$ cat config.mk
export PLATFORM = ihp-sg13g2
export DESIGN_NAME = hazard_stall_ctrl
export DESIGN_NICKNAME = d
export VERILOG_FILES = /design/src/rtl/hazard_stall_ctrl_pkg.sv /design/src/rtl/hazard_stall_ctrl_timeout_cnt.sv /design/src/rtl/hazard_stall_ctrl.sv
export SDC_FILE = /design/constraint.sdc
export NUM_CORES = 1
export LEC_CHECK = 0
export BUFFER_PORTS_ARGS = -buffer_cell sg13g2_buf_4
export CORE_ASPECT_RATIO = 1.2
export CORE_MARGIN = 24
export CORE_UTILIZATION = 45
export CTS_CLUSTER_SIZE = 7
export DETAILED_ROUTE_END_ITERATION = 8
export PLACE_DENSITY = 0.69
export SYNTH_ARGS = -nofsm -noshare
export SYNTH_HDL_FRONTEND = slang
export SYNTH_HIERARCHICAL = 1
export SYNTH_SLANG_ARGS = --single-unit
$ cat constraint.sdc
create_clock -name clk -period 2 [get_ports clk]
set_input_delay 0.1 -clock clk [delete_from_list [all_inputs] [get_ports clk]]
set_output_delay 0.1 -clock clk [all_outputs]
set_load 0.05 [all_outputs]
$ cat src/rtl/hazard_stall_ctrl_pkg.sv
// Shared constants for the pipeline hazard/stall sequencer: RV32I opcodes,
// sequencer states and the bundle of pipeline control outputs.
package hazard_stall_ctrl_pkg;

    localparam logic [6:0] OPC_LUI    = 7'b0110111;
    localparam logic [6:0] OPC_AUIPC  = 7'b0010111;
    localparam logic [6:0] OPC_JAL    = 7'b1101111;
    localparam logic [6:0] OPC_OP     = 7'b0110011;
    localparam logic [6:0] OPC_STORE  = 7'b0100011;
    localparam logic [6:0] OPC_BRANCH = 7'b1100011;

    typedef enum logic [1:0] {
        HSC_RUN       = 2'd0,
        HSC_DMEM_WAIT = 2'd1,
        HSC_IMEM_WAIT = 2'd2
    } hsc_state_t;

    typedef struct packed {
        logic pc_write;
        logic if_id_write;
        logic if_flush;
        logic id_ex_bubble;
        logic pipe_hold;
    } pipe_ctrl_t;

    localparam pipe_ctrl_t CTRL_DEFAULT   = '{pc_write: 1'b1, if_id_write: 1'b1, if_flush: 1'b0, id_ex_bubble: 1'b0, pipe_hold: 1'b0};
    localparam pipe_ctrl_t CTRL_RESET     = '{pc_write: 1'b0, if_id_write: 1'b0, if_flush: 1'b1, id_ex_bubble: 1'b1, pipe_hold: 1'b0};
    localparam pipe_ctrl_t CTRL_FREEZE    = '{pc_write: 1'b0, if_id_write: 1'b0, if_flush: 1'b0, id_ex_bubble: 1'b0, pipe_hold: 1'b1};
    localparam pipe_ctrl_t CTRL_BRANCH    = '{pc_write: 1'b1, if_id_write: 1'b1, if_flush: 1'b1, id_ex_bubble: 1'b1, pipe_hold: 1'b0};
    localparam pipe_ctrl_t CTRL_LOAD_USE  = '{pc_write: 1'b0, if_id_write: 1'b0, if_flush: 1'b0, id_ex_bubble: 1'b1, pipe_hold: 1'b0};
    localparam pipe_ctrl_t CTRL_IMEM_WAIT = '{pc_write: 1'b0, if_id_write: 1'b1, if_flush: 1'b1, id_ex_bubble: 1'b0, pipe_hold: 1'b0};

    function automatic logic opc_uses_rs1(input logic [6:0] opc);
        return !((opc == OPC_LUI) || (opc == OPC_AUIPC) || (opc == OPC_JAL));
    endfunction

    function automatic logic opc_uses_rs2(input logic [6:0] opc);
        return (opc == OPC_OP) || (opc == OPC_STORE) || (opc == OPC_BRANCH);
    endfunction

endpackage

$ cat src/rtl/hazard_stall_ctrl_timeout_cnt.sv
// Clear/enable up-counter that saturates at all-ones instead of wrapping,
// with a flag while the count sits on a chosen terminal value.
module stall_timeout_cnt #(
    parameter int              WIDTH    = 8,
    parameter logic [WIDTH-1:0] TERMINAL = '1
) (
    input  logic clk,
    input  logic reset,
    input  logic clr,
    input  logic en,
    output logic tc
);

    logic [WIDTH-1:0] count;

    always_ff @(posedge clk) begin
        if (reset || clr) begin
            count <= '0;
        end else if (en && (count != '1)) begin
            count <= count + WIDTH'(1);
        end
    end

    assign tc = (count == TERMINAL);

endmodule

$ cat src/rtl/hazard_stall_ctrl.sv
// Pipeline sequencer: same-cycle PC / IF/ID / ID/EX controls from state and
// hazard inputs, plus an instruction-fetch watchdog and a stall-cycle counter.
module hazard_stall_ctrl
    import hazard_stall_ctrl_pkg::*;
#(
    parameter int REG_ADDR_WIDTH = 5,
    parameter int TMO_WIDTH      = 8,
    parameter int IMEM_TIMEOUT   = 200,
    parameter int CNT_WIDTH      = 32
) (
    input  logic                      clk,
    input  logic                      reset,
    input  logic [6:0]                IF_ID_inst_opcode,
    input  logic [REG_ADDR_WIDTH-1:0] IF_ID_rs1,
    input  logic [REG_ADDR_WIDTH-1:0] IF_ID_rs2,
    input  logic                      ID_EX_mem_read,
    input  logic [REG_ADDR_WIDTH-1:0] ID_EX_rd,
    input  logic                      EX_branch_taken,
    input  logic                      dmem_req,
    input  logic                      dmem_ready,
    input  logic                      imem_ready,
    output logic                      pc_write,
    output logic                      IF_ID_write,
    output logic                      IF_flush,
    output logic                      ID_EX_bubble,
    output logic                      pipe_hold,
    output logic                      imem_timeout,
    output logic [CNT_WIDTH-1:0]      stall_count
);

    localparam logic [TMO_WIDTH-1:0] TMO_TERMINAL = TMO_WIDTH'(IMEM_TIMEOUT - 1);

    hsc_state_t state;
    hsc_state_t next_state;
    pipe_ctrl_t ctrl;

    logic dmem_freeze;
    logic load_use_hit;
    logic take_branch;
    logic take_load_use;
    logic take_imem_wait;
    logic tmo_clr;
    logic tmo_tc;

    // The EX stage is frozen during a data-memory stall, so a pending taken
    // branch simply stays on EX_branch_taken until the first unfrozen cycle.
    assign dmem_freeze = dmem_req && !dmem_ready;

    assign load_use_hit = ID_EX_mem_read && (ID_EX_rd != '0) &&
                          (((ID_EX_rd == IF_ID_rs1) && opc_uses_rs1(IF_ID_inst_opcode)) ||
                           ((ID_EX_rd == IF_ID_rs2) && opc_uses_rs2(IF_ID_inst_opcode)));

    assign take_branch    = !dmem_freeze && EX_branch_taken;
    assign take_load_use  = !dmem_freeze && !EX_branch_taken && load_use_hit;
    assign take_imem_wait = !dmem_freeze && !EX_branch_taken && !load_use_hit && !imem_ready;

    always_comb begin
        ctrl       = CTRL_DEFAULT;
        next_state = HSC_RUN;
        if (reset) begin
            ctrl       = CTRL_RESET;
            next_state = HSC_RUN;
        end else if (dmem_freeze) begin
            ctrl       = CTRL_FREEZE;
            next_state = HSC_DMEM_WAIT;
        end else if (take_branch) begin
            ctrl       = CTRL_BRANCH;
            next_state = imem_ready ? HSC_RUN : HSC_IMEM_WAIT;
        end else if (take_load_use) begin
            ctrl       = CTRL_LOAD_USE;
            next_state = HSC_RUN;
        end else if (take_imem_wait) begin
            ctrl       = CTRL_IMEM_WAIT;
            next_state = HSC_IMEM_WAIT;
        end
    end

    always_ff @(posedge clk) begin
        if (reset) begin
            state <= HSC_RUN;
        end else begin
            state <= next_state;
        end
    end

    assign pc_write     = ctrl.pc_write;
    assign IF_ID_write  = ctrl.if_id_write;
    assign IF_flush     = ctrl.if_flush;
    assign ID_EX_bubble = ctrl.id_ex_bubble;
    assign pipe_hold    = ctrl.pipe_hold;

    // The watchdog count is always zero in RUN; it only needs clearing when a
    // wait state is left without a freeze or another fetch-wait cycle.
    assign tmo_clr = take_branch ||
                     (!dmem_freeze && !take_imem_wait && (state != HSC_RUN));

    stall_timeout_cnt #(
        .WIDTH    (TMO_WIDTH),
        .TERMINAL (TMO_TERMINAL)
    ) u_imem_wdog (
        .clk   (clk),
        .reset (reset),
        .clr   (tmo_clr),
        .en    (take_imem_wait),
        .tc    (tmo_tc)
    );

    always_ff @(posedge clk) begin
        if (reset) begin
            imem_timeout <= 1'b0;
        end else if (take_imem_wait && tmo_tc) begin
            imem_timeout <= 1'b1;
        end
    end

    always_ff @(posedge clk) begin
        if (reset) begin
            stall_count <= '0;
        end else if (!pc_write && (stall_count != '1)) begin
            stall_count <= stall_count + CNT_WIDTH'(1);
        end
    end

endmodule
==> out/qor.csv, run 1 <==
metric,value,unit
count of final hold-check violations,0,
timing-limited maximum frequency,0.5627,GHz
via count,2456,
worst r2r src,stall_count[5]$_SDFFE_PP0P_,
starting utilization of the core area,0.4637,
count of inserted tapcells,0,
status,"finished, final reports clean",
R2R Setup Slk,0.22,ns
stage delay of the slowest cell on the critical path,0.27,ns
power per cell area,273.2,mW/mm²
post-detailed-placement half-perimeter wirelength,7.658,mm
post-layout util,0.6027,
area enclosed by the die boundary,0.02279,mm²
sum of routed wire segments on Metal2,5.611,mm
"Distinct cells, synth",34,
"commonest non-fill, non-tap cells in the layout","sg13g2_buf_4 (75), sg13g2_dfrbpq_1 (43), sg13g2_tiehi (43), sg13g2_a21oi_1 (35), sg13g2_o21ai_1 (28)",
Port Buf Inserts,66,
number of antenna repair diodes,0,
most common library cell in the layout ignoring fill and taps,sg13g2_buf_4,
chain of cells forming the critical path,and4_1 -> nand4_1 -> nor4_2 -> nand3_1 -> buf_1 -> buf_1 -> and3_1 -> mux2_1,
area share of the largest cell type after synthesis,0.4428,
weighted congestion reported at the end of routability-driven placement,0.4994,
highest fanout seen on the critical path,8,
clock-pin slew of the registers on the worst-case setup and hold paths,0.05,ns
# rows,29,
clock insertion delay at the later pin of the skew report,0.23,ns
# clock sinks,43,
DRT iter0 DRCs,125,
number of clock buffers inserted by TritonCTS,9,
DRT antenna net count,0,
I/O pin cnt,67,
most frequent cell on the critical path,sg13g2_buf_1,
Layout Skew,0.003958,ns
critical path class,reg -> reg,
share of cells above drive strength 1,0.1888,
net total in the final layout,455,
Worst Setup Slack post-DPL,0.2201,ns
WL final,9.413,mm
instance area after placement,0.006009,mm²
post-route cell area,0.006183,mm²
clock period minus final worst setup slack,1.777,ns
global route total overflow,0,
Resized Gates After CTS,0,
number of max-cap violations,0,
hold crit path type,in -> reg,
pins over their fanout limit,0,
Critical Path RT,2.11,ns
worst-case vdd ir drop,3042,µV
1st-pass router iterations,4,
Vert. Die Dim,160.6,µm
clock tree from TritonCTS,built,
post-route clock period utilization,0.8886,
Synth area leaders,"sg13g2_dfrbpq_1 (44%), sg13g2_a21oi_1 (6.7%), sg13g2_or3_1 (5.3%)",
maximum clock path buffer count,2,
worst reg-to-reg path cell count,8,
number of pins exceeding their max-slew limit in the final report,0,
cell at the root of the clock tree,sg13g2_buf_4,
highest routing layer actually used,Metal4,
Setup crit start,stall_count[5]$_SDFFE_PP0P_,
post-synthesis cell area,0.004757,mm²
Worst Setup End Kind,flop,
timing endpoint of the critical path,stall_count[4]$_SDFFE_PP0P_,
# setup viols final,0,
Clock H-tree levels,3,
Tightest Pin Transition,0.3244,ns
wire length of the first global-routing pass,15.36,mm
worst endpoint data arrival time,1.89,ns
growth of design area from synthesis to finish,29.98,%
wire length per cell after detailed routing,21.94,µm
total buffers and inverters traversed by the critical path,2,
pin count of the biggest net entering global routing,9,
path length in cells of the critical path,8,
antenna violations before repair,0,
post-synthesis area per instance,15.91,µm²
average vias per placed instance,5.725,
highest-delay cell along the critical path,sg13g2_nand4_1,
number of remaining DRC errors,0,
worst-case headroom to the max-slew limit,0.8706,
WL Metal3,3.733,mm
cell type with the highest aggregate area in the netlist,sg13g2_dfrbpq_1,
Metal4 routed WL,68,µm
"Seq/Total Area, Yosys",0.4428,
crit start category,flop,
via count of the first global-routing pass,2483,
synthesized instance count,299,
area of the core,0.01026,mm²
Hold WS,0.02698,ns
number of warnings issued by yosys,4,
leakage dissipation,285.4,nW
chip width,141.9,µm
number of flip-flops and latches in the synthesized netlist,43,
min setup slack post-route,0.2229,ns
kind of cell adding the most delay to the critical path,simple AND/OR/NAND/NOR gates,
sum of negative setup slack,0,ns
GRT Overall Usage,0.05938,
reg-to-reg endpoint,stall_count[4]$_SDFFE_PP0P_,
RSZ-0062 raised after global routing,false,
stage by stage:
| step | instances | power, mW |
|---|---|---|
| floorplan | 340 | 1.270 |
| global placement | 414 | 1.328 |
| detailed placement | 414 | 1.330 |
| CTS | 429 | 1.704 |
| global route | 429 | 1.751 |
| finish | 429 | 1.689 |
layer usage:
layer / up-vias / GRT usage
Metal5: - / 0
Metal4: 0 / 0
Metal3: 19 / 0.08495
Metal2: 1103 / 0.1604
Metal1: 1334 / -
cell families after synthesis:
logic type,synth area share
flops,0.4428
mux,0.02288
buf+inv,0.04386
compound gates,0.1342
other cells,0.003051
simple gates,0.3227
xor+xnor,0.03051
synthesized netlist by cell type:
cell type,number
sg13g2_inv_4,1
sg13g2_and3_1,9
sg13g2_or4_1,1
sg13g2_or3_1,20
sg13g2_nor2b_1,11
sg13g2_a221oi_1,2
sg13g2_and4_2,2
sg13g2_nand2_1,8
sg13g2_xnor2_1,4
sg13g2_and2_1,16
sg13g2_buf_1,5
sg13g2_nand4_1,13
sg13g2_nand3_1,22
sg13g2_inv_1,5
sg13g2_buf_4,3
sg13g2_buf_8,2
sg13g2_xor2_1,6
sg13g2_a21o_1,3
sg13g2_nor3_2,1
sg13g2_or2_1,2
sg13g2_nand3b_1,3
sg13g2_nor2_1,15
sg13g2_nor4_2,1
sg13g2_o21ai_1,28
sg13g2_nand2b_1,2
sg13g2_inv_2,1
sg13g2_and4_1,8
sg13g2_nor4_1,1
sg13g2_nor3_1,14
sg13g2_a21oi_1,35
sg13g2_buf_2,4
sg13g2_tiehi,2
sg13g2_dfrbpq_1,43
sg13g2_mux2_1,6
how the worst min path moves through the flow:
stage / to / startpoint / slack, ns / cells after the start
after floorplan: state[1]$_SDFF_PP0_ / imem_ready / 0.15 / 1
after global placement: state[1]$_SDFF_PP0_ / imem_ready / 0.24 / 2
after detailed placement: state[1]$_SDFF_PP0_ / imem_ready / 0.24 / 2
after CTS: state[0]$_SDFF_PP0_ / reset / 0.01 / 2
after global routing: state[0]$_SDFF_PP0_ / reset / 0.002 / 2
final: state[0]$_SDFF_PP0_ / reset / 0.03 / 2
report_power, final:
group / total [mW] / switching (mW) / internal, mW
Clock: 0.373 / 0.200 / 0.173
Sequential: 1.17 / 0.00552 / 1.17
Combinational: 0.143 / 0.0792 / 0.0635
Total: 1.69 / 0.284 / 1.40
sequential cells by signal (all words and copies together) (netlist names):
signal	count
imem_timeout	1
stall_count	32
u_imem_wdog/count	8
state	2
worst register-to-register path, stage by stage (launching register included):
cell	delay (ns)
sg13g2_dfrbpq_1	0.24
sg13g2_and4_1	0.21
sg13g2_nand4_1	0.27
sg13g2_nor4_2	0.23
sg13g2_nand3_1	0.13
sg13g2_buf_1	0.16
sg13g2_buf_1	0.17
sg13g2_and3_1	0.13
sg13g2_mux2_1	0.13
repair_timing:
item                      CTS  global route
hold buffers                1             0
setup buffers               0             0
hold endpoints to repair    1             0
area by class of cell:
class	instances	area, µm²
Timing Repair Buffer	89	1134
Multi-Input combinational cell	233	2428
Clock buffer	9	130.6
Clock inverter	5	27.22
Fill cell	575	4077
Tie cell	43	312.1
Inverter	7	45.36
Sequential cell	43	2107
Power figures use the tool's default switching activity.
==> run 2: changes to the inputs <==
--- a/config.mk
+++ b/config.mk
@@ -9,6 +9,7 @@
 export CORE_ASPECT_RATIO = 1.2
 export CORE_MARGIN = 24
 export CORE_UTILIZATION = 45
+export CTS_BUF_LIST = sg13g2_buf_8
 export CTS_CLUSTER_SIZE = 7
 export DETAILED_ROUTE_END_ITERATION = 8
 export PLACE_DENSITY = 0.69
==> out/qor.csv, run 2 (same netlist as run 1, synthesis figures left out) <==
metric,value,unit
Clock H-tree levels,3,
via count,2451,
internal power contribution,1.574,mW
instance area after placement,0.006009,mm²
area enclosed by the die boundary,0.02279,mm²
post-route cell area,0.006249,mm²
number of max-cap violations,0,
pins over their fanout limit,0,
total power,1.885,mW
number of pins exceeding their max-slew limit in the final report,0,
worst reg-to-reg path cell count,8,
kind of cell adding the most delay to the critical path,simple AND/OR/NAND/NOR gates,
worst hold path depth,2,
crit start category,flop,
R2R Setup Slk,0.22,ns
# rows,29,
power per cell area,301.6,mW/mm²
Hold Crit Endpoint,state[1]$_SDFF_PP0_,
post-detailed-placement half-perimeter wirelength,7.658,mm
highest-delay cell along the critical path,sg13g2_nand4_1,
Sequential Power Share,0.625,
average vias per placed instance,5.727,
antenna violations before repair,0,
post-layout util,0.6090,
flip-flop count of the largest register after layout,32,
GRT Overall Usage,0.05894,
chip width,141.9,µm
status,"finished, final reports clean",
# setup viols final,0,
Layout Skew,0.002552,ns
Worst Setup End Kind,flop,
leakage dissipation,284.3,nW
Vert. Die Dim,160.6,µm
DRT iter0 DRCs,123,
pin count of the biggest net entering global routing,9,
register ranked first by flip-flop count,stall_count,
clock tree from TritonCTS,built,
weighted congestion reported at the end of routability-driven placement,0.4994,
worst-case vdd ir drop,4811,µV
RSZ-0062 raised after global routing,false,
highest fanout seen on the critical path,8,
Critical Path RT,2.05,ns
Finished Layout Cells,428,
timing-limited maximum frequency,0.5607,GHz
Hold WS,0.06444,ns
launch point of the worst hold path,imem_ready,
clock period minus final worst setup slack,1.783,ns
post-route clock period utilization,0.8917,
biggest registers after layout,"stall_count (32), u_imem_wdog/count (8), state (2)",
count of inserted tapcells,0,
net total in the final layout,454,
proportion of total power due to net switching,0.1648,
area of the core,0.01026,mm²
worst r2r src,stall_count[5]$_SDFFE_PP0P_,
# Post-CTS Setup Buffers,0,
chain of cells forming the critical path,and4_1 -> nand4_1 -> nor4_2 -> nand3_1 -> buf_1 -> buf_1 -> and3_1 -> mux2_1,
1st-pass router iterations,4,
"commonest non-fill, non-tap cells in the layout","sg13g2_buf_4 (66), sg13g2_dfrbpq_1 (43), sg13g2_tiehi (43), sg13g2_a21oi_1 (35), sg13g2_o21ai_1 (28)",
clock-pin slew of the registers on the worst-case setup and hold paths,0.03,ns
growth of design area from synthesis to finish,31.35,%
relative contribution of combinational cells to total power,0.075,
count of final hold-check violations,0,
clock group share of total power,0.300,
total buffers and inverters traversed by the critical path,2,
hold crit path type,in -> reg,
starting utilization of the core area,0.4637,
number of remaining DRC errors,0,
Worst Setup Slack post-DPL,0.2201,ns
Port Buf Inserts,66,
reg-to-reg endpoint,stall_count[4]$_SDFFE_PP0P_,
most frequent cell on the critical path,sg13g2_buf_1,
wire length per cell after detailed routing,21.86,µm
critical path class,reg -> reg,
I/O pin cnt,67,
clock insertion delay at the later pin of the skew report,0.17,ns
number of antenna repair diodes,0,
Psw,0.3106,mW
most common library cell in the layout ignoring fill and taps,sg13g2_buf_4,
WL final,9.354,mm
cell at the root of the clock tree,sg13g2_buf_8,
Tightest Pin Transition,0.3220,ns
worst-case headroom to the max-slew limit,0.8716,
# clock sinks,43,
maximum clock path buffer count,2,
number of clock buffers inserted by TritonCTS,9,
global route total overflow,0,
via count of the first global-routing pass,2476,
sum of negative setup slack,0,ns
hold bufs inserted after CTS,0,
wire length of the first global-routing pass,15.30,mm
stage delay of the slowest cell on the critical path,0.27,ns
worst endpoint data arrival time,1.84,ns
min setup slack post-route,0.2166,ns
total placed cells including tap cells,414,
DRT antenna net count,0,
Resized Gates After CTS,0,
share of cells above drive strength 1,0.1893,
==> run 2: cell count changes in the layout (fill, tap and decap cells not counted), sizes merged <==
cell         previous run  this run
dlygate4sd3             1         0
==> run 2: worst max path at each step <==
stage | start | to | slack [ns] | cells past startpoint
after floorplan | stall_count[5]$_SDFFE_PP0P_ | stall_count[2]$_SDFFE_PP0P_ | 0.33 | 8
after global routing | stall_count[5]$_SDFFE_PP0P_ | stall_count[4]$_SDFFE_PP0P_ | 0.07 | 8
after CTS | stall_count[5]$_SDFFE_PP0P_ | stall_count[8]$_SDFFE_PP0P_ | 0.21 | 9
after detailed placement | stall_count[5]$_SDFFE_PP0P_ | stall_count[8]$_SDFFE_PP0P_ | 0.22 | 9
final | stall_count[5]$_SDFFE_PP0P_ | stall_count[4]$_SDFFE_PP0P_ | 0.22 | 8
after global placement | stall_count[5]$_SDFFE_PP0P_ | stall_count[4]$_SDFFE_PP0P_ | 0.22 | 8
==> run 2: cell type report <==
| class | instances | area (µm²) |
|---|---|---|
| flip-flops and latches | 43 | 2107 |
| repair buffers | 88 | 1118 |
| fillers | 570 | 4012 |
| tie cells | 43 | 312.1 |
| clock inverters | 5 | 27.22 |
| multi-input cells | 233 | 2428 |
| clock buffers | 9 | 212.3 |
| inverters | 7 | 45.36 |
==> run 2: layer usage <==
| layer | up-vias | track usage | wire (µm) | part of all wire |
|---|---|---|---|---|
| Metal1 | 1334 | - | - | - |
| Metal2 | 1090 | 0.1592 | 5556 | 0.59 |
| Metal3 | 27 | 0.08432 | 3694 | 0.39 |
| Metal4 | 0 | 0 | 102 | 0.011 |
| Metal5 | - | 0 | 0 | 0 |
==> run 2: power by group through the flow <==
stage | combinational [mW] | clock, mW | sequential [mW]
2_1_floorplan | 0.0742 | 0 | 1.20
3_3_place_gp | 0.139 | 0 | 1.19
3_5_place_dp | 0.141 | 0 | 1.19
4_1_cts | 0.141 | 0.580 | 1.18
5_1_grt | 0.155 | 0.615 | 1.18
6_report | 0.141 | 0.564 | 1.18
==> run 3: changes to the inputs <==
--- a/config.mk
+++ b/config.mk
@@ -6,13 +6,12 @@
 export NUM_CORES = 1
 export LEC_CHECK = 0
 export BUFFER_PORTS_ARGS = -buffer_cell sg13g2_buf_4
-export CORE_ASPECT_RATIO = 1.2
 export CORE_MARGIN = 24
-export CORE_UTILIZATION = 45
+export CORE_UTILIZATION = 56
 export CTS_BUF_LIST = sg13g2_buf_8
 export CTS_CLUSTER_SIZE = 7
 export DETAILED_ROUTE_END_ITERATION = 8
-export PLACE_DENSITY = 0.69
+export PLACE_DENSITY = 0.83
 export SYNTH_ARGS = -nofsm -noshare
 export SYNTH_HDL_FRONTEND = slang
 export SYNTH_HIERARCHICAL = 1
==> out/qor.csv, run 3 (same netlist as run 1, synthesis figures left out) <==
metric,value,unit
I/O pin cnt,67,
# clock sinks,43,
via count of the first global-routing pass,2562,
status,"finished, final reports clean",
share of cells above drive strength 1,0.1907,
net total in the final layout,456,
chip width,140.2,µm
hold bufs inserted after CTS,0,
GRT Overall Usage,0.06991,
Hold WS,0.05941,ns
Layout Skew,0.002207,ns
WL Metal3,4.614,mm
leakage dissipation,148.9,nW
global route total overflow,0,
Critical Path RT,2.04,ns
worst endpoint data arrival time,1.83,ns
1st-pass router iterations,4,
biggest registers after layout,"stall_count (32), u_imem_wdog/count (8), state (2)",
stage delay of the slowest cell on the critical path,0.25,ns
Clock H-tree levels,3,
RSZ-0062 raised after global routing,false,
relative contribution of combinational cells to total power,0.077,
count of inserted tapcells,0,
Worst Setup End Kind,flop,
Psw,0.3098,mW
flip-flop count of the largest register after layout,32,
sum of routed wire segments on Metal2,4.955,mm
average vias per placed instance,5.760,
worst-case headroom to the max-slew limit,0.8739,
Metal4 routed WL,309,µm
kind of cell adding the most delay to the critical path,simple AND/OR/NAND/NOR gates,
weighted congestion reported at the end of routability-driven placement,0.5553,
"commonest non-fill, non-tap cells in the layout","sg13g2_buf_4 (66), sg13g2_dfrbpq_1 (43), sg13g2_tiehi (43), sg13g2_a21oi_1 (35), sg13g2_o21ai_1 (28)",
number of pins exceeding their max-slew limit in the final report,0,
Worst Setup Slack post-DPL,0.2498,ns
sequential cell area in the final layout,0.002107,mm²
area of the core,0.008012,mm²
highest routing layer actually used,Metal4,
wire length of the first global-routing pass,15.65,mm
worst hold path depth,2,
clock group share of total power,0.298,
fill cell instance count of the final layout,369,
highest fanout seen on the critical path,8,
WL final,9.879,mm
antenna violations before repair,0,
hold crit path type,in -> reg,
pins over their fanout limit,0,
min setup slack post-route,0.2135,ns
Finished Layout Cells,430,
Port Buf Inserts,66,
Tightest Pin Transition,0.3163,ns
DRT antenna net count,0,
clock tree from TritonCTS,built,
post-layout util,0.7819,
# setup viols final,0,
number of remaining DRC errors,0,
timing-limited maximum frequency,0.5598,GHz
multi-input gate area in the final layout,0.002428,mm²
sum of negative setup slack,0,ns
most frequent cell on the critical path,sg13g2_nand3_1,
clock-pin slew of the registers on the worst-case setup and hold paths,0.03,ns
DRT iter0 DRCs,192,
area enclosed by the die boundary,0.01965,mm²
critical path class,reg -> reg,
post-route clock period utilization,0.8932,
# Post-CTS Setup Buffers,0,
path length in cells of the critical path,9,
cell at the root of the clock tree,sg13g2_buf_8,
Resized Gates After CTS,0,
number of antenna repair diodes,0,
growth of design area from synthesis to finish,31.69,%
maximum clock path buffer count,2,
highest-delay cell along the critical path,sg13g2_nand4_1,
worst reg-to-reg path cell count,9,
register ranked first by flip-flop count,stall_count,
count of final hold-check violations,0,
proportion of total power due to net switching,0.1644,
number of max-cap violations,0,
pin count of the biggest net entering global routing,9,
internal power contribution,1.574,mW
power per cell area,300.8,mW/mm²
worst-case vdd ir drop,2770,µV
chain of cells forming the critical path,and4_1 -> nand4_1 -> nor4_2 -> nand3_1 -> buf_2 -> buf_1 -> nand3_1 -> o21ai_1 -> a21oi_1,
total placed cells including tap cells,416,
starting utilization of the core area,0.5938,
most common library cell in the layout ignoring fill and taps,sg13g2_buf_4,
total buffers and inverters traversed by the critical path,2,
number of clock buffers inserted by TritonCTS,9,
crit start category,flop,
# rows,23,
clock period minus final worst setup slack,1.786,ns
wire length per cell after detailed routing,22.97,µm
post-detailed-placement half-perimeter wirelength,8.074,mm
Vert. Die Dim,140.2,µm
clock insertion delay at the later pin of the skew report,0.17,ns
via count,2477,
Sequential Power Share,0.626,
run 3: changes by cell type in the layout (fill, tap and decap cells not counted), sizes merged:
| cell | change |
|---|---|
| buf | +2 |
run 3: area by class of cell:
cell class,count,share of cell area
Clock buffer,9,0.03388
Clock inverter,5,0.004344
Sequential cell,43,0.3362
Timing Repair Buffer,90,0.1810
Inverter,7,0.007240
Tie cell,43,0.04981
Multi-Input combinational cell,233,0.3875
run 3: layer usage:
metal   up-vias  GRT usage
Metal4        0   0.001414
Metal5        -          0
Metal1     1348          -
Metal2     1077     0.1660
Metal3       52     0.1177
run 3: power by group through the flow:
stage / logic, mW / clock network, mW / registers (mW)
2_1_floorplan: 0.0742 / 0 / 1.20
3_3_place_gp: 0.140 / 0 / 1.19
3_5_place_dp: 0.144 / 0 / 1.19
4_1_cts: 0.145 / 0.570 / 1.18
5_1_grt: 0.158 / 0.604 / 1.18
6_report: 0.145 / 0.561 / 1.18
run 3: metrics by stage:
| step | power, mW | cell area [µm²] |
|---|---|---|
| 4_1_cts | 1.893 | 6265 |
| 6_report | 1.884 | 6265 |
| 3_5_place_dp | 1.333 | 6026 |
| 3_3_place_gp | 1.329 | 6026 |
| 2_1_floorplan | 1.270 | 5055 |
| 5_1_grt | 1.941 | 6265 |
run 3: final timing paths:
kind	start	to	slack, ns
setup / recovery	stall_count[5]$_SDFFE_PP0P_	stall_count[26]$_SDFFE_PP0P_	0.21
hold reg to reg	u_imem_wdog/count[7]$_SDFFE_PP0P_	u_imem_wdog/count[7]$_SDFFE_PP0P_	0.32
setup reg to reg	stall_count[5]$_SDFFE_PP0P_	stall_count[26]$_SDFFE_PP0P_	0.21
hold / removal	imem_ready	state[1]$_SDFF_PP0_	0.06
